This design was run with modified .lib files in place of the original ASAP7 PDK's. Gate delays, capacitances and power were changed (see the excerpt below), so these are not the results of the original ASAP7. The PDK's .lef, .gds and wire RC files are unchanged.

===== src/rtl/flush_pkg.sv =====
// Shared BranchChecker result encoding and the flush-decode helper.
// The same decode is used by the flush controller and the checkers on the BranchChecker side.
package flush_pkg;

  localparam int RES_W = 3;

  localparam logic [RES_W-1:0] RES_BR_TAKEN = 3'b100;
  localparam logic [RES_W-1:0] RES_JUMP     = 3'b110;

  // A result needs a front-end flush only when it changes control flow.
  function automatic logic is_flush(input logic [RES_W-1:0] result);
    return (result == RES_BR_TAKEN) || (result == RES_JUMP);
  endfunction

endpackage


===== src/rtl/sat_counter.sv =====
// Saturating up-counter. It has a synchronous clear and an asynchronous active-high reset.
// The clear only discards the old value. An increment in the same cycle still counts, so the
// counter reads 1 after a clear that arrives together with an increment.
module sat_counter #(
  parameter int WIDTH = 16
) (
  input  logic             clk,
  input  logic             rst,
  input  logic             i_inc,
  input  logic             i_clr,
  output logic [WIDTH-1:0] o_cnt
);

  logic [WIDTH-1:0] r_cnt;
  logic             w_at_max;

  assign w_at_max = (r_cnt == {WIDTH{1'b1}});

  // Count update: clear first, then saturating increment.
  always_ff @(posedge clk or posedge rst) begin
    if (rst) begin
      r_cnt <= '0;
    end else if (i_clr) begin
      r_cnt <= i_inc ? WIDTH'(1) : '0;
    end else if (i_inc && !w_at_max) begin
      r_cnt <= r_cnt + WIDTH'(1);
    end
  end

  assign o_cnt = r_cnt;

endmodule


===== src/rtl/flush_controller.sv =====
// Front-end flush controller. It decodes the BranchChecker result and squashes the IF/FD pipe
// registers. In the trigger cycle all stages are flushed with zero latency. Stage 0 (FD) then
// stays flushed for the rest of a FLUSH_CYCLES window, which covers the synchronous-IMEM fetch
// latency. The controller also registers the redirect target and counts flushes.
module flush_controller
  import flush_pkg::*;
#(
  parameter int XLEN         = 32,
  parameter int NUM_STAGES   = 1,
  parameter int FLUSH_CYCLES = 1,
  parameter int CNT_W        = 16
) (
  input  logic                  clk,
  input  logic                  rst,
  input  logic                  en_i,
  input  logic [RES_W-1:0]      result_i,
  input  logic [XLEN-1:0]       target_i,
  input  logic                  stall_i,
  input  logic                  clear_cnt_i,
  output logic [NUM_STAGES-1:0] flush_o,
  output logic                  busy_o,
  output logic                  redirect_vld_o,
  output logic [XLEN-1:0]       redirect_pc_o,
  output logic [CNT_W-1:0]      flush_count_o
);

  // win_cnt counts the window cycles that remain after the trigger cycle.
  // It is a single bit when FLUSH_CYCLES == 1, and then only ever holds 0.
  localparam int WIN_W = (FLUSH_CYCLES > 1) ? $clog2(FLUSH_CYCLES) : 1;
  localparam logic [WIN_W-1:0] WIN_RELOAD = WIN_W'(FLUSH_CYCLES - 1);

  logic                  w_trigger;
  logic                  w_busy;
  logic [NUM_STAGES-1:0] w_flush_vec;
  logic [WIN_W-1:0]      r_win_cnt;
  logic                  r_redirect_vld;
  logic [XLEN-1:0]       r_redirect_pc;

  // result_i is decoded directly, without a register, so the flush lands in the same cycle.
  assign w_trigger = en_i & is_flush(result_i);
  assign w_busy    = (r_win_cnt != '0);

  // Flush vector: a running window holds FD only, and a trigger ORs in every stage.
  always_comb begin
    w_flush_vec    = '0;
    w_flush_vec[0] = w_busy;
    if (w_trigger) begin
      w_flush_vec = '1;
    end
  end

  // Window countdown: a trigger restarts it, a stall freezes it, otherwise it drains to zero.
  always_ff @(posedge clk or posedge rst) begin
    if (rst) begin
      r_win_cnt <= '0;
    end else if (w_trigger) begin
      r_win_cnt <= WIN_RELOAD;
    end else if (w_busy && !stall_i) begin
      r_win_cnt <= r_win_cnt - WIN_W'(1);
    end
  end

  // Redirect: pulse one cycle after each trigger and hold the last captured target.
  always_ff @(posedge clk or posedge rst) begin
    if (rst) begin
      r_redirect_vld <= 1'b0;
      r_redirect_pc  <= '0;
    end else begin
      r_redirect_vld <= w_trigger;
      if (w_trigger) begin
        r_redirect_pc <= target_i;
      end
    end
  end

  sat_counter #(
    .WIDTH (CNT_W)
  ) u_flush_cnt (
    .clk   (clk),
    .rst   (rst),
    .i_inc (w_trigger),
    .i_clr (clear_cnt_i),
    .o_cnt (flush_count_o)
  );

  assign flush_o        = w_flush_vec;
  assign busy_o         = w_busy;
  assign redirect_vld_o = r_redirect_vld;
  assign redirect_pc_o  = r_redirect_pc;

endmodule


===== config.mk =====
export PLATFORM = asap7
export DESIGN_NAME = flush_controller
export DESIGN_NICKNAME = d
export VERILOG_FILES = /design/src/rtl/flush_pkg.sv /design/src/rtl/sat_counter.sv /design/src/rtl/flush_controller.sv
export SDC_FILE = /design/constraint.sdc
export NUM_CORES = 1
export LEC_CHECK = 0
export BC_NLDM_LIB_FILES = /design/modified/asap7sc7p5t_AO_RVT_FF_nldm_211120.lib /design/modified/asap7sc7p5t_INVBUF_RVT_FF_nldm_220122.lib /design/modified/asap7sc7p5t_OA_RVT_FF_nldm_211120.lib /design/modified/asap7sc7p5t_SIMPLE_RVT_FF_nldm_211120.lib /design/modified/asap7sc7p5t_SEQ_RVT_FF_nldm_220123.lib
export CORE_ASPECT_RATIO = 0.5
export CORE_UTILIZATION = 45
export CORNER = BC
export DETAILED_ROUTE_END_ITERATION = 16
export DONT_BUFFER_PORTS = 1
export SLEW_MARGIN = 25
export SYNTH_ARGS = -nofsm -noshare
export SYNTH_HDL_FRONTEND = slang
export SYNTH_HIERARCHICAL = 1
export SYNTH_MINIMUM_KEEP_SIZE = 0
export SYNTH_SLANG_ARGS = --single-unit

===== constraint.sdc =====
# times in ps, capacitances in fF
create_clock -name clk -period 440 [get_ports clk]
set_input_delay 44 -clock clk [delete_from_list [all_inputs] [get_ports clk]]
set_output_delay 44 -clock clk [all_outputs]
set_load 3 [all_outputs]

===== asap7_excerpts/config.mk =====
# Some lines of asap7/config.mk
# The design's config.mk overrides what is set with ?=.
export DONT_USE_CELLS          = *x1p*_ASAP7* *xp*_ASAP7*
export DONT_USE_CELLS          += SDF* ICG*
export MIN_ROUTING_LAYER       ?= M2
export MIN_CLK_ROUTING_LAYER   ?= M4
export MAX_ROUTING_LAYER       ?= M7

===== asap7_excerpts/tech.lef =====
# Some lines of asap7/lef/asap7_tech_1x_201209.lef
LAYER M2
  TYPE ROUTING ;
  DIRECTION HORIZONTAL ;
  WIDTH 0.018 ;
  PITCH 0.045 0.036 ;
END M2
LAYER M3
  TYPE ROUTING ;
  DIRECTION VERTICAL ;
  PITCH 0.036 ;
  WIDTH 0.018 ;
END M3
LAYER M4
  TYPE ROUTING ;
  DIRECTION HORIZONTAL ;
  PITCH 0.048 ;
  WIDTH 0.024 ;
END M4
LAYER M5
  TYPE ROUTING ;
  DIRECTION VERTICAL ;
  PITCH 0.048 ;
  WIDTH 0.024 ;
END M5
LAYER M6
  TYPE ROUTING ;
  DIRECTION HORIZONTAL ;
  PITCH 0.064 ;
  WIDTH 0.032 ;
END M6
LAYER M7
  TYPE ROUTING ;
  DIRECTION VERTICAL ;
  PITCH 0.064 ;
  WIDTH 0.032 ;
  TYPE ROUTING ;
  DIRECTION VERTICAL ;
END M7
# Some lines of asap7/lef/asap7sc7p5t_28_R_1x_220121a.lef
SITE asap7sc7p5t
  CLASS CORE ;
  SIZE 0.054 BY 0.270 ;
END asap7sc7p5t

===== asap7_excerpts/setRC.tcl =====
# Some lines of asap7/setRC.tcl
# kohm/um and fF/um, for estimates until the routed wires are extracted.
set_layer_rc -layer M2 -resistance 4.62311E-02 -capacitance 1.84542E-01
set_layer_rc -layer M3 -resistance 3.63251E-02 -capacitance 1.53955E-01
set_layer_rc -layer M4 -resistance 2.03083E-02 -capacitance 1.89434E-01
set_layer_rc -layer M5 -resistance 1.93005E-02 -capacitance 1.71593E-01
set_layer_rc -layer M6 -resistance 1.18619E-02 -capacitance 1.76146E-01
set_layer_rc -layer M7 -resistance 1.25311E-02 -capacitance 1.47030E-01
set_wire_rc -signal -resistance 3.23151E-02 -capacitance 1.73323E-01
set_wire_rc -clock -resistance 5.13971E-02 -capacitance 1.44549E-01

===== asap7_excerpts/modified/cells.lib =====
/* Modified .lib (not the original ASAP7 values) */
/* An excerpt, not the whole library; the values are the modified ones that the flow read. Cells:
   for some kinds of gate, the type with the most total area after synthesis of the first run. Some
   cells of the worst setup path after synthesis of the first run are included. Some of that path's
   arcs have their delay table, with only the index points near the path's slews and loads. Of an
   arc's conditions, only those that set its delay on the path are kept. Further tables are
   examples, with their first few index points only. Units and nominal conditions, the same in each
   file, are given once. Other cells, attributes and tables are omitted. */
/* /design/modified/asap7sc7p5t_AO_RVT_FF_nldm_211120.lib (modified) */
library (asap7sc7p5t_AO_RVT_FF_nldm_211120) {
  delay_model : table_lookup;
  capacitive_load_unit (1,ff);
  leakage_power_unit : "1pW";
  time_unit : "1ps";
  voltage_unit : "1V";
  nom_voltage : 0.77;
  lu_table_template (delay_template_7x7_x1) {
    variable_1 : input_net_transition;
    variable_2 : total_output_net_capacitance;
  }
  power_lut_template (power_template_7x7_x1) {
    variable_1 : input_transition_time;
    variable_2 : total_output_net_capacitance;
  }
  cell (AO21x2_ASAP7_75t_R) {
    area : 0.10206;
    pin (Y) {
      direction : output;
      function : "(A1 * A2) + (B)";
      timing () {
        related_pin : "B";
        timing_sense : positive_unate;
        timing_type : combinational;
        when : "(!A1 * A2)";
        cell_fall (delay_template_7x7_x1) {
          index_1 ("10, 20, 40");
          index_2 ("2.88, 5.76, 11.52");
          values ( \
            "34.2222, 40.6997, 52.0734", \
            "37.7268, 44.19, 55.4797", \
            "43.8148, 50.3526, 61.8271" \
          );
        }
      }
    }
    pin (A1) {
      direction : input;
      capacitance : 0.545279;
    }
    pin (A2) {
      direction : input;
      capacitance : 0.559291;
    }
    pin (B) {
      direction : input;
      capacitance : 0.559514;
    }
  }
  cell (AOI21x1_ASAP7_75t_R) {
    area : 0.11664;
    leakage_power () {
      value : 56.5548;
    }
    pin (Y) {
      direction : output;
      function : "(!A1 * !B) + (!A2 * !B)";
      internal_power () {
        related_pin : "B";
        when : "(!A1 * !A2)";
        rise_power (power_template_7x7_x1) {
          index_1 ("5, 10");
          index_2 ("0.36, 0.72");
          values ( \
            "0.256592, 0.26037", \
            "0.252274, 0.25437" \
          );
        }
      }
    }
    pin (A1) {
      direction : input;
      capacitance : 1.09102;
    }
    pin (A2) {
      direction : input;
      capacitance : 0.958998;
    }
    pin (B) {
      direction : input;
      capacitance : 1.09263;
    }
  }
}
/* /design/modified/asap7sc7p5t_INVBUF_RVT_FF_nldm_220122.lib (modified) */
library (asap7sc7p5t_INVBUF_RVT_FF_nldm_211120) {
  lu_table_template (delay_template_7x7_x1) {
    variable_1 : input_net_transition;
    variable_2 : total_output_net_capacitance;
  }
  power_lut_template (power_template_7x7_x1) {
    variable_1 : input_transition_time;
    variable_2 : total_output_net_capacitance;
  }
  cell (BUFx3_ASAP7_75t_R) {
    area : 0.08748;
    pin (Y) {
      direction : output;
      function : "A";
      timing () {
        related_pin : "A";
        timing_sense : positive_unate;
        timing_type : combinational;
        cell_rise (delay_template_7x7_x1) {
          index_1 ("5, 10, 20");
          index_2 ("2.88, 5.76");
          values ( \
            "12.209, 14.875", \
            "13.5954, 16.2512", \
            "16.0954, 18.7628" \
          );
        }
      }
    }
    pin (A) {
      direction : input;
      capacitance : 0.658837;
    }
  }
  cell (BUFx6f_ASAP7_75t_R) {
    area : 0.1458;
    leakage_power () {
      value : 106.981;
    }
    pin (Y) {
      direction : output;
      function : "A";
      timing () {
        related_pin : "A";
        timing_sense : positive_unate;
        timing_type : combinational;
        cell_fall (delay_template_7x7_x1) {
          index_1 ("10, 20, 40");
          index_2 ("2.88, 5.76, 11.52");
          values ( \
            "12.2959, 13.7854, 16.3254", \
            "15.1254, 16.6379, 19.1314", \
            "19.1863, 20.7828, 23.3919" \
          );
        }
      }
    }
    pin (A) {
      direction : input;
      capacitance : 1.2665;
    }
  }
  cell (INVx1_ASAP7_75t_R) {
    area : 0.04374;
    leakage_power () {
      value : 22.179;
    }
    pin (Y) {
      direction : output;
      function : "!A";
      timing () {
        related_pin : "A";
        timing_sense : negative_unate;
        timing_type : combinational;
        cell_rise (delay_template_7x7_x1) {
          index_1 ("10, 20");
          index_2 ("1.44, 2.88, 5.76");
          values ( \
            "7.36882, 10.5741, 16.9578", \
            "9.70586, 13.5024, 19.8894" \
          );
        }
      }
      internal_power () {
        related_pin : "A";
        rise_power (power_template_7x7_x1) {
          index_1 ("5, 10");
          index_2 ("0.72, 1.44");
          values ( \
            "0.167042, 0.172038", \
            "0.160833, 0.163839" \
          );
        }
      }
    }
    pin (A) {
      direction : input;
      capacitance : 0.64953;
    }
  }
}
/* /design/modified/asap7sc7p5t_OA_RVT_FF_nldm_211120.lib (modified) */
library (asap7sc7p5t_OA_RVT_FF_nldm_211120) {
  lu_table_template (delay_template_7x7_x1) {
    variable_1 : input_net_transition;
    variable_2 : total_output_net_capacitance;
  }
  cell (OA211x2_ASAP7_75t_R) {
    area : 0.11664;
    leakage_power () {
      value : 56.0337;
    }
    pin (Y) {
      direction : output;
      function : "(A1 * B * C) + (A2 * B * C)";
      timing () {
        related_pin : "B";
        timing_sense : positive_unate;
        timing_type : combinational;
        when : "(A1 * !A2 * C)";
        cell_rise (delay_template_7x7_x1) {
          index_1 ("10, 20, 40");
          index_2 ("1.44, 2.88");
          values ( \
            "26.886, 30.5632", \
            "29.6189, 33.2968", \
            "33.895, 37.6042" \
          );
        }
      }
    }
    pin (A1) {
      direction : input;
      capacitance : 0.595283;
    }
    pin (A2) {
      direction : input;
      capacitance : 0.627461;
    }
    pin (B) {
      direction : input;
      capacitance : 0.480719;
    }
    pin (C) {
      direction : input;
      capacitance : 0.491987;
    }
  }
  cell (OAI21x1_ASAP7_75t_R) {
    area : 0.11664;
    pin (Y) {
      direction : output;
      function : "(!A1 * !A2) + (!B)";
      timing () {
        related_pin : "A2";
        timing_sense : negative_unate;
        timing_type : combinational;
        cell_rise (delay_template_7x7_x1) {
          index_1 ("5, 10");
          index_2 ("0.72, 1.44");
          values ( \
            "9.75679, 12.1605", \
            "11.2601, 13.6979" \
          );
        }
      }
    }
    pin (A1) {
      direction : input;
      capacitance : 1.36313;
    }
    pin (A2) {
      direction : input;
      capacitance : 1.18681;
    }
    pin (B) {
      direction : input;
      capacitance : 1.51678;
    }
  }
}
/* /design/modified/asap7sc7p5t_SIMPLE_RVT_FF_nldm_211120.lib (modified) */
library (asap7sc7p5t_SIMPLE_RVT_FF_nldm_250407) {
  lu_table_template (delay_template_7x7) {
    variable_1 : input_net_transition;
    variable_2 : total_output_net_capacitance;
  }
  cell (AND4x1_ASAP7_75t_R) {
    area : 0.10206;
    cell_leakage_power : 25.5566;
    leakage_power () {
      value : 25.5566;
    }
    pin (Y) {
      direction : output;
      function : "(A * B * C * D)";
      timing () {
        related_pin : "A";
        timing_sense : positive_unate;
        timing_type : combinational;
        cell_rise (delay_template_7x7) {
          index_1 ("5, 10");
          index_2 ("0.72, 1.44, 2.88");
          values ( \
            "16.7502, 19.2892, 23.5514", \
            "17.7689, 20.3068, 24.5583" \
          );
        }
      }
    }
    pin (A) {
      direction : input;
      capacitance : 0.664166;
    }
    pin (B) {
      direction : input;
      capacitance : 0.619998;
    }
    pin (C) {
      direction : input;
      capacitance : 0.618232;
    }
    pin (D) {
      direction : input;
      capacitance : 0.636357;
    }
  }
  cell (NAND3x2_ASAP7_75t_R) {
    area : 0.2916;
    cell_leakage_power : 87.33;
    leakage_power () {
      value : 87.33;
    }
    pin (Y) {
      direction : output;
      function : "(!A) + (!B) + (!C)";
      timing () {
        related_pin : "A";
        timing_sense : negative_unate;
        timing_type : combinational;
        cell_fall (delay_template_7x7) {
          index_1 ("5, 10, 20");
          index_2 ("5.76, 11.52");
          values ( \
            "13.9058, 21.8687", \
            "15.8621, 23.8634", \
            "19.4733, 27.8837" \
          );
        }
      }
    }
    pin (A) {
      direction : input;
      capacitance : 2.51526;
    }
    pin (B) {
      direction : input;
      capacitance : 2.45422;
    }
    pin (C) {
      direction : input;
      capacitance : 2.27705;
    }
  }
  cell (NOR2x1_ASAP7_75t_R) {
    area : 0.08748;
    cell_leakage_power : 17.4317;
    leakage_power () {
      value : 17.4317;
    }
    pin (Y) {
      direction : output;
      function : "(!A * !B)";
      timing () {
        related_pin : "A";
        timing_sense : negative_unate;
        timing_type : combinational;
        cell_rise (delay_template_7x7) {
          index_1 ("5, 10, 20");
          index_2 ("0.72, 1.44, 2.88");
          values ( \
            "9.12969, 11.6715, 16.6431", \
            "10.7696, 13.3926, 18.389", \
            "12.8823, 16.0096, 21.5614" \
          );
        }
      }
    }
    pin (A) {
      direction : input;
      capacitance : 1.10033;
    }
    pin (B) {
      direction : input;
      capacitance : 1.11523;
    }
  }
  cell (OR3x1_ASAP7_75t_R) {
    area : 0.08748;
    cell_leakage_power : 27.6665;
    leakage_power () {
      value : 27.6665;
    }
    pin (Y) {
      direction : output;
      function : "(A) + (B) + (C)";
      timing () {
        related_pin : "A";
        timing_sense : positive_unate;
        timing_type : combinational;
        cell_rise (delay_template_7x7) {
          index_1 ("5, 10, 20");
          index_2 ("0.72, 1.44, 2.88");
          values ( \
            "12.2822, 14.8413, 19.6379", \
            "14.0124, 16.5747, 21.3806", \
            "16.3757, 18.975, 23.8466" \
          );
        }
      }
    }
    pin (A) {
      direction : input;
      capacitance : 0.614473;
    }
    pin (B) {
      direction : input;
      capacitance : 0.576396;
    }
    pin (C) {
      direction : input;
      capacitance : 0.607492;
    }
  }
  cell (TIEHIx1_ASAP7_75t_R) {
    area : 0.04374;
    cell_leakage_power : 0.596744;
    leakage_power () {
      value : 0.596744;
    }
    pin (H) {
      direction : output;
      function : "1";
    }
  }
  cell (XNOR2x2_ASAP7_75t_R) {
    area : 0.16038;
    cell_leakage_power : 60.2024;
    leakage_power () {
      value : 60.2024;
    }
    pin (Y) {
      direction : output;
      function : "(A * B) + (!A * !B)";
      timing () {
        related_pin : "A";
        timing_sense : non_unate;
        timing_type : combinational;
        cell_rise (delay_template_7x7) {
          index_1 ("5, 10");
          index_2 ("1.44, 2.88, 5.76");
          values ( \
            "19.6985, 21.8526, 25.7198", \
            "20.7962, 22.9553, 26.8187" \
          );
        }
      }
    }
    pin (A) {
      direction : input;
      capacitance : 1.17964;
    }
    pin (B) {
      direction : input;
      capacitance : 1.10563;
    }
  }
}
/* /design/modified/asap7sc7p5t_SEQ_RVT_FF_nldm_220123.lib (modified) */
library (asap7sc7p5t_SEQ_RVT_FF_nldm_220123) {
  lu_table_template (delay_template_7x7) {
    variable_1 : input_net_transition;
    variable_2 : total_output_net_capacitance;
  }
  power_lut_template (passive_power_template_7x1) {
    variable_1 : input_transition_time;
  }
  cell (DFFASRHQNx1_ASAP7_75t_R) {
    area : 0.37908;
    leakage_power () {
      value : 97.2422;
    }
    pin (QN) {
      direction : output;
      function : "IQN";
      timing () {
        related_pin : "CLK";
        timing_sense : non_unate;
        timing_type : rising_edge;
        cell_rise (delay_template_7x7) {
          index_1 ("5, 10, 20");
          index_2 ("0.72, 1.44");
          values ( \
            "39.1605, 42.9043", \
            "40.7665, 44.5211", \
            "43.6368, 47.3918" \
          );
        }
      }
    }
    pin (CLK) {
      direction : input;
      capacitance : 0.593719;
      internal_power () {
        when : "(!D * !RESETN * !SETN * !QN)";
        rise_power (passive_power_template_7x1) {
          index_1 ("5, 10");
          values ( \
            "0.29436, 0.290101" \
          );
        }
      }
    }
    pin (D) {
      direction : input;
      capacitance : 0.735646;
    }
    pin (RESETN) {
      direction : input;
      capacitance : 0.947433;
    }
    pin (SETN) {
      direction : input;
      capacitance : 1.37406;
    }
    ff (IQN,IQNN) {
      clear : "!SETN";
      clocked_on : "CLK";
      next_state : "!D";
      preset : "!RESETN";
    }
  }
}

Results with the modified .lib:
Cells and area after synthesis of the first run, for the excerpt's cell types
instances and area
  cell              number  total area (µm²)
  DFFASRHQNx1       50      18.954
  AOI21x1           34      3.966
  INVx1             89      3.893
  AND4x1            33      3.368
  BUFx6f            6       0.875
  OA211x2           6       0.700
  OAI21x1           6       0.700
  OR3x1             6       0.525
  XNOR2x2           3       0.481
  NAND3x2           1       0.292
  NOR2x1            3       0.262
  AO21x2            1       0.102
  BUFx3             1       0.087
  TIEHIx1           2       0.087
  other types (16)  42      3.980
  total             283     38.272

Slew, load and delay along the worst setup path after synthesis of the first run
No wires, ideal clock.

launch
  path kind = input to register
  input arrival = 44.0 ps

arc by arc
  cell     timing arc  transitions  input slew (ps)  load (fF)  arc delay (ps)
  BUFx3    A->Y        rise->rise   0.0              5.39       13.2
  NAND3x2  A->Y        rise->fall   12.8             8.58       20.8
  BUFx6f   A->Y        fall->fall   34.7             8.94       21.1
  INVx1    A->Y        fall->rise   10.9             4.65       14.8
  INVx1    A->Y        rise->fall   24.8             1.71       9.8
  AO21x2   B->Y        fall->fall   12.0             5.11       39.9
  BUFx6f   A->Y        fall->fall   26.7             7.96       19.0
  OAI21x1  A2->Y       fall->rise   9.9              0.48       10.4
  OA211x2  B->Y        rise->rise   15.5             0.74       26.6

at the end point
  data arrival time = 219.7 ps
  data required time = 424.1 ps
  path slack = 204.4 ps

Results with the modified .lib:
==> metrics, run 1 <==
die area=128 µm²; Critical Path Source=u_flush_cnt/o_cnt[0]; Gate Count Post-Synth=283; arrival time worst endpoint=291 ps; antenna-violating nets left=0; Synth area leaders=DFFASRHQNx1 50%, AOI21x1 10%, INVx1 10%; n_diodes=0; Worst path depth=5; Routed Wire Length=723 µm; Slew Limit Fails=0; Final Hold Fails=0; final worst path period need=264 ps; commonest cells after routing, fill and taps aside=89 x INVx1, 50 x DFFASRHQNx1, 50 x TIEHIx1; Final HPWL DP=513 µm; Bufs on Longest Clock Path=2; CTS Root Cell=BUFx4; CTS tree=done; hold buffer count at cts=2; depth of the worst register-to-register path=5; commonest non-fill, non-tap cell in the layout=INVx1; Setup TNS Final=0 ps; initial DRC count=45; clock transition at the registers of the reported paths=20 ps; gr ovfl total=0; WP data required=467 ps; Period Utilization, post-route=59.9%; First-pass DRT Iterations=3; fmax=roughly 3800 MHz; number of vias per cell=6.67; Clock Skews=between 3 and 4 ps; mean post-synth cell area=0.135 µm²; CTS Buf Count=5; Cells on Worst Hold Path=2; Hold Startpoint=stall_i; CP endpoint kind=flop; Max H-tree Level=2; CP peak stage delay=66 ps; IO Port Bufs=0; Compound-Gate Fraction of Synth Area=16.0%; all-layer global routing usage=7.16%; Crit path max-delay family=simple AND/OR/NAND/NOR gates; Pwr Density=7230 mW/mm²; GPL Wtd Cong=0.547; adder-cell share of the synthesized area=0%; Static Leakage=9.11 nW; total number of vias=approximately 2,500; crit path max fanout=14; Die W=15.0 µm; Setup-failing EPs final=0; core footprint=80.8 µm²; Synth cell types=30; # rows=23; vias in the first global route=between 2,000 and 2,500; XOR/XNOR Fraction of Synth Area=1.26%; Cell Area, Synth=approximately 38 µm²; Multi-input gate area=13.5 µm²; status=finished, final reports clean; worst r2r src=u_flush_cnt/o_cnt[0]; nets@finish=363; M3 Track Usage GR=13.0%; die height=8.52 µm; Setup CP Type=reg -> reg; Least-Margin Pin Slew=211 ps; register area share after synthesis=between 40% and 50%; Hold WC Path Type=in -> reg; Maximum Capacitance Violations=0; buffers and inverters on the worst path=0; CP Launch Type=flop; total power=between 0.0002 and 0.0003 W; # IOs=91; DR DRC count=0; synthesized flop and latch total=50; GR Layer Usage M4=between 3 and 4%; routed length per instance=1.96 µm; Worst path slowest cell=DFFASRHQNx1; crit-path cells=OR4x2, NOR2x2, AO21x2, OR3x4, AND3x1; proportion of layout cells with a drive suffix above 1=11.8%; Post-CTS Setup Inserts=0; Simple-Gate Fraction of Synth Area=18.1%; busiest layer in global routing=M2; Slew HR=34.2%; # fillers=about 460; Layout area overhead=6.47%; pin count of the biggest net entering global routing=35; initial core utilization=47.4%; M2 usage=15.4%; Yosys warnings=33; maximum vdd drop=2600 µV; first-pass GRT wire length=~1200 µm; Synth top area share=49.5%; RSZ-0062 raised after global routing=false; cell taking the most area after synthesis=DFFASRHQNx1; largest family of logic cells by synthesized area=simple AND/OR/NAND/NOR gates; register area=approximately 19 µm²; cts repair resizes=0; insertion delay to the later sink of the worst-skew pair=40 ps; CTS sink cnt=50
[metrics by stage]
| stage | cell area (µm²) | worst slack, ps | cells | util (%) | hold slack (ps) |
|---|---|---|---|---|---|
| after global placement | 40.0 | 182 | 360 | 49.5 | 40.8 |
| final | 40.8 | 176 | 368 | 50.4 | 7.90 |
| after floorplan | 40.4 | 204 | 331 | - | 42.4 |
| after global routing | 40.8 | 170 | 368 | 50.4 | 5.99 |
| after detailed placement | 40.0 | 181 | 360 | 49.5 | 41.0 |
| after CTS | 40.8 | 178 | 368 | 50.4 | 7.06 |
[cell usage after synthesis]
cell / number
OR4x1: 4
OR2x4: 2
OR3x1: 6
TIEHIx1: 2
OA211x2: 6
NAND2x1: 1
BUFx6f: 6
INVx2: 1
AND3x2: 1
AND3x1: 3
AND4x2: 2
NOR2x2: 1
NAND3x2: 1
BUFx2: 11
INVx1: 89
OAI21x1: 6
OR2x2: 1
DFFASRHQNx1: 50
XNOR2x2: 3
AND4x1: 33
OA21x2: 3
NOR3x1: 1
AOI21x1: 34
OR3x4: 1
AO21x1: 4
OR4x2: 3
BUFx3: 1
AND2x2: 3
NOR2x1: 3
AO21x2: 1
[power breakdown]
group          leakage [nW]  switching (W)   total, W  internal (W)
registers              2.94      0.0000143   0.000152      0.000137
clock network         0.178      0.0000575  0.0000830     0.0000255
logic                  5.99      0.0000461  0.0000601     0.0000140
total                  9.11       0.000118   0.000295      0.000177
[flip-flops by register name (all words and copies together) (netlist names)]
name / count
u_flush_cnt/o_cnt: 16
redirect_vld_o: 1
busy_o: 1
redirect_pc_o: 32
[kinds of logic after synthesis]
group                  count (synthesis)
buffers and inverters                108
AND/OR/NAND/NOR                       66
flip-flops                            50
other                                  2
AO/OA/AOI/OAI                         54
XOR/XNOR                               3
[layout make-up]
type | instances | share of cell area, %
Tie cell | 50 | 5.37
Sequential cell | 50 | 46.5
Timing Repair Buffer | 3 | 0.572
Multi-Input combinational cell | 123 | 33.2
Tap cell | 46 | 3.29
Clock buffer | 5 | 1.25
Inverter | 90 | 9.70
Clock inverter | 1 | 0.143
[metal layers]
metal,wire [µm],up-vias
M5,53,0
M4,73,60
M6,0,0
M7,0,-
M3,321,155
M2,273,1319
M1,-,922
[worst paths after layout]
| path | slack, ps | end |
|---|---|---|
| max | 176 | u_flush_cnt/o_cnt[10] |
| min | 8 | busy_o |
| max reg2reg | 176 | u_flush_cnt/o_cnt[10] |
| min reg2reg | 46 | redirect_pc_o[15] |
| max in group asynchronous | 367 | redirect_pc_o[6] |
| min in group asynchronous | 8 | u_flush_cnt/o_cnt[9] |
Power figures use the tool's default switching activity.
==> run 2, diff against run 1 <==
==> constraint.sdc (replaced) <==
# times in ps, capacitances in fF
create_clock -name clk -period 270 [get_ports clk]
set_input_delay 27 -clock clk [delete_from_list [all_inputs] [get_ports clk]]
set_output_delay 27 -clock clk [all_outputs]
set_load 3 [all_outputs]
Results with the modified .lib:
==> run 2 against run 1 <==
Worst setup slack lost 160 ps. First-iteration DRC count grew 110%. Sequential power grew 62%. Global-route usage grew 0.30 points. Die area is the same. Design area grew 4.2%. Routed wire length grew 6.5%. Final cell count grew 6.3%. Flip-flop and latch count is the same. Clock power grew 63%. Hold slack lost 7.5 ps. Largest power group unchanged.
==> metrics, run 2 (synthesis gave the netlist of run 1 again) <==
Final HPWL DP=526 µm; CP Launch Type=flop; Routed Wire Length=approximately 770 µm; nets@finish=approximately 390; CP endpoint kind=flop; Period Utilization, post-route=94.3%; CTS Root Cell=BUFx4; n_diodes=0; insertion delay to the later sink of the worst-skew pair=40 ps; Bufs on Longest Clock Path=2; Pwr Density=11,500 mW/mm²; # IOs=91; Multi-input gate area=around 14 µm²; pin count of the biggest net entering global routing=35; gr ovfl total=0; register area=19.0 µm²; final worst path period need=255 ps; Static Leakage=between 9 and 10 nW; Hold WC Path Type=in -> reg; commonest non-fill, non-tap cell in the layout=INVx1; RSZ-0062 raised after global routing=false; final worst slack=roughly 15 ps; number of vias per cell=6.78; Setup CP Type=reg -> reg; # fillers=459; Least-Margin Pin Slew=208 ps; Place WS=20.4 ps; maximum vdd drop=4210 µV; Maximum Capacitance Violations=0; status=finished, final reports clean; Layout area overhead=11.0%; cts repair resizes=0; core footprint=80.8 µm²; max reg flops=32; Die W=between 15 and 20 µm; First-pass DRT Iterations=3; routed length per instance=1.97 µm; # rows=23; vias in the first global route=2,498; all-layer global routing usage=7.46%; fmax=3930 MHz; Clock Skews=2.34 ps; clock transition at the registers of the reported paths=20 ps; Setup-failing EPs final=0; antenna-violating nets left=0; Final Hold Fails=0; IO Port Bufs=0; CTS sink cnt=50; CTS tree=done; Setup TNS Final=0 ps; CTS Buf Count=5; arrival time worst endpoint=281 ps; proportion of layout cells with a drive suffix above 1=between 10% and 20%; commonest cells after routing, fill and taps aside=89 x INVx1, 50 x DFFASRHQNx1, 50 x TIEHIx1; total number of vias=2,651; Slew Limit Fails=0; die height=8.52 µm; first-pass GRT wire length=roughly 1200 µm; initial core utilization=between 40 and 50%; initial DRC count=93; crit path max fanout=14; GPL Wtd Cong=~0.54; Slew HR=35.2%; Max H-tree Level=2; WP data required=296 ps; DR DRC count=0; die area=128 µm²
## run 2: per-stage QoR
stage / total power (W) / instances / instance area, µm² / util [%] / hold slack (ps)
after floorplan: 0.000352 / 331 / 40.4 / - / 25.4
after global placement: 0.000351 / 363 / 40.3 / 49.9 / 23.7
after detailed placement: 0.000353 / 363 / 40.3 / 49.9 / 23.9
after CTS: 0.000490 / 382 / 41.8 / 51.7 / 0.0915
after global routing: 0.000508 / 391 / 42.5 / 52.6 / -0.387
final: 0.000489 / 391 / 42.5 / 52.6 / 0.432
## run 2: routing by layer
metal,up-vias,wire length [µm],share of wire [%],track usage (%)
M7,-,0,0,0
M6,0,0,0,0
M5,0,55,7.1,2.74
M4,63,79,10,3.73
M3,176,343,45,13.9
M2,1444,291,38,16.4
M1,968,-,-,-
## run 2: path summary, 6_finish.rpt
kind / start / endpoint / slack [ps] / cells past startpoint
worst max-delay path: u_flush_cnt/o_cnt[1] / u_flush_cnt/o_cnt[10] / 15 / 5
worst min-delay path: target_i[12] / redirect_pc_o[12] / 0.4 / 3
worst max register to register: u_flush_cnt/o_cnt[1] / u_flush_cnt/o_cnt[10] / 15 / 5
worst min register to register: redirect_pc_o[13] / redirect_pc_o[13] / 46 / 1
max in group asynchronous: rst / redirect_pc_o[1] / 214 / 1
min in group asynchronous: rst / u_flush_cnt/o_cnt[2] / 2 / 2
## run 2: critical path, stage by stage (launching register included)
cell and delay [ps]:
DFFASRHQNx1 59, OR4x2 55, NOR2x2 17, AO21x2 56, OR3x4 36, AND3x1 16
## run 2: cell type report
class,instances,area share (%)
flip-flops and latches,50,44.6
multi-input cells,123,31.8
inverters,90,9.30
tie cells,50,5.15
repair buffers,26,4.60
well taps,46,3.16
clock buffers,5,1.20
clock inverters,1,0.137
## run 2: timing repair
item	4_1_cts	5_1_grt
endpoints found under the hold margin	25	13
setup buffers	0	0
hold buffers	13	9
## run 2: report_power, final
part           leakage (nW)  switching [W]  total, W  internal [W]
clock network         0.178      0.0000933  0.000135     0.0000415
logic                  6.51      0.0000797  0.000107     0.0000275
registers              2.94      0.0000225  0.000246      0.000224
total                  9.63       0.000196  0.000489      0.000293
==> run 3, diff against run 2 <==
--- a/config.mk
+++ b/config.mk
@@ -7,7 +7,7 @@
 export LEC_CHECK = 0
 export BC_NLDM_LIB_FILES = /design/modified/asap7sc7p5t_AO_RVT_FF_nldm_211120.lib /design/modified/asap7sc7p5t_INVBUF_RVT_FF_nldm_220122.lib /design/modified/asap7sc7p5t_OA_RVT_FF_nldm_211120.lib /design/modified/asap7sc7p5t_SIMPLE_RVT_FF_nldm_211120.lib /design/modified/asap7sc7p5t_SEQ_RVT_FF_nldm_220123.lib
 export CORE_ASPECT_RATIO = 0.5
-export CORE_UTILIZATION = 45
+export CORE_UTILIZATION = 42
 export CORNER = BC
 export DETAILED_ROUTE_END_ITERATION = 16
 export DONT_BUFFER_PORTS = 1
Results with the modified .lib:
==> run 3 against run 2 <==
Global-route usage fell by 0.16 points. Clock-buffer cell count rose by 1. Register-to-register slack better by 3 ps. Sequential share of layout area fell by 1.7 points. Largest cell class unchanged. Design area grew 3.9%.
==> metrics, run 3 (synthesis gave the netlist of run 1 again) <==
status=finished, final reports clean; vias in the first global route=2,692; arrival time worst endpoint=about 280 ps; CTS sink cnt=50; cts repair resizes=0; Period Utilization, post-route=93.2%; die height=8.75 µm; register area=around 19 µm²; Static Leakage=10.1 nW; Slew Limit Fails=0; CP endpoint kind=flop; total power=0.000518 W; DR DRC count=0; Final Hold Fails=0; Layout Utilization=50.7%; total number of vias=2,772; CTS tree=done; IO Port Bufs=0; worst r2r src=u_flush_cnt/o_cnt[2]; # IOs=around 90; pin count of the biggest net entering global routing=35; first-pass GRT wire length=1280 µm; CTS Root Cell=BUFx4; all-layer global routing usage=around 7.3%; number of vias per cell=6.70; Setup-failing EPs final=0; Routed Wire Length=between 800 and 900 µm; Cells on Worst Hold Path=3; # fillers=460; First-pass DRT Iterations=3; WP data required=297 ps; Die W=15.5 µm; insertion delay to the later sink of the worst-skew pair=41 ps; Post-CTS Setup Inserts=0; max reg flops=32; Final HPWL DP=532 µm; Setup CP Type=reg -> reg; maximum vdd drop=3000 µV; core footprint=87.1 µm²; Layout area overhead=15.4%; Maximum Capacitance Violations=0; commonest cells after routing, fill and taps aside=89 x INVx1, 50 x DFFASRHQNx1, 50 x TIEHIx1; crit-path cells=OR4x2, NOR2x2, AO21x2, OR3x4, AND3x1; hold endpoint=redirect_pc_o[19]; Bufs on Longest Clock Path=2; Multi-input gate area=between 10 and 15 µm²; M2 WL=294 µm; reg-to-reg slack, setup=18 ps; n_diodes=0; initial DRC count=48; fmax=3980 MHz; Hold Startpoint=target_i[19]; nets@finish=between 400 and 500; crit path max fanout=14; # rows=24; Hold WC Path Type=in -> reg; Max H-tree Level=2; Clock Skews=3.24 ps; clock transition at the registers of the reported paths=21 ps; GPL Wtd Cong=0.521; final worst path period need=approximately 250 ps; depth of the worst register-to-register path=5; Least-Margin Pin Slew=209 ps; CP Launch Type=flop; die area=approximately 140 µm²; gr ovfl total=0; Setup TNS Final=0 ps; routed length per instance=~1.9 µm; proportion of layout cells with a drive suffix above 1=22.4%; worst reg2reg path endpoint=u_flush_cnt/o_cnt[10]; M4 WL=between 70 and 80 µm; CP peak stage delay=57 ps; routed wl M3=between 300 and 400 µm; Pwr Density=~12,000 mW/mm²; initial core utilization=43.9%; antenna-violating nets left=0; Worst path slowest cell=DFFASRHQNx1; commonest non-fill, non-tap cell in the layout=INVx1; Slew HR=roughly 35%; RSZ-0062 raised after global routing=false; CTS Buf Count=5
==> run 3: cell types whose count changed in the layout (fill, tap and decap cells not counted) <==
| cell | before | now |
|---|---|---|
| BUFx2 | 22 | 41 |
| BUFx4 | 5 | 6 |
| INVx6 | 0 | 1 |
| INVx2 | 2 | 1 |
| INVx3 | 0 | 1 |
==> run 3: critical path, delay by kind of cell (launching register included) <==
| family | cells | cell delay [ps] |
|---|---|---|
| AOI/OAI and AO/OA | 1 | 55 |
| and+or+nand+nor | 4 | 123 |
| DFF | 1 | 57 |
==> run 3: timing repair <==
action / CTS / global route
endpoints found under the hold margin: 46 / 6
hold buffers: 35 / 6
setup endpoints to repair: 0 / 0
==> run 3: through the flow <==
| step | hold slack [ps] | worst slack (ps) | std cells | area, µm² |
|---|---|---|---|---|
| finish | 1.02 | 18.4 | 414 | 44.1 |
| global route | 0.280 | 11.4 | 414 | 44.1 |
| CTS | 0.0505 | 18.7 | 408 | 43.7 |
| detailed placement | 24.2 | 23.1 | 365 | 40.4 |
| global placement | 23.8 | 25.2 | 365 | 40.4 |
| floorplan | 25.4 | 43.1 | 331 | 40.4 |
==> run 3: worst max path at each step <==
| stage | startpoint | end | slack, ps | depth (start not counted) |
|---|---|---|---|---|
| after floorplan | u_flush_cnt/o_cnt[1] | u_flush_cnt/o_cnt[1] | 43 | 6 |
| after global placement | u_flush_cnt/o_cnt[2] | u_flush_cnt/o_cnt[10] | 25 | 5 |
| after detailed placement | u_flush_cnt/o_cnt[2] | u_flush_cnt/o_cnt[10] | 23 | 5 |
| after CTS | u_flush_cnt/o_cnt[2] | u_flush_cnt/o_cnt[10] | 19 | 5 |
| after global routing | u_flush_cnt/o_cnt[2] | u_flush_cnt/o_cnt[10] | 11 | 5 |
| final | u_flush_cnt/o_cnt[2] | u_flush_cnt/o_cnt[10] | 18 | 5 |
==> run 3: power breakdown <==
group	internal [W]	switching, W	total, W
combinational	0.0000316	0.0000834	0.000115
clock	0.0000538	0.000104	0.000157
sequential	0.000224	0.0000221	0.000246
==> run 3: cell type report <==
cell class	instances	area share, %
tie cells	50	4.95
well taps	48	3.17
inverters	90	8.95
clock inverters	2	0.429
multi-input cells	123	30.6
flip-flops and latches	50	42.9
clock buffers	6	1.39
repair buffers	45	7.56
==> run 3: layer usage <==
layer | share of wire (%) | track usage [%] | vias to the layer above
M7 | 0 | 0 | -
M6 | 0 | 0 | 0
M5 | 7.8 | 3.65 | 0
M4 | 9.7 | 3.10 | 68
M3 | 46 | 13.8 | 173
M2 | 37 | 15.4 | 1523
M1 | - | - | 1008
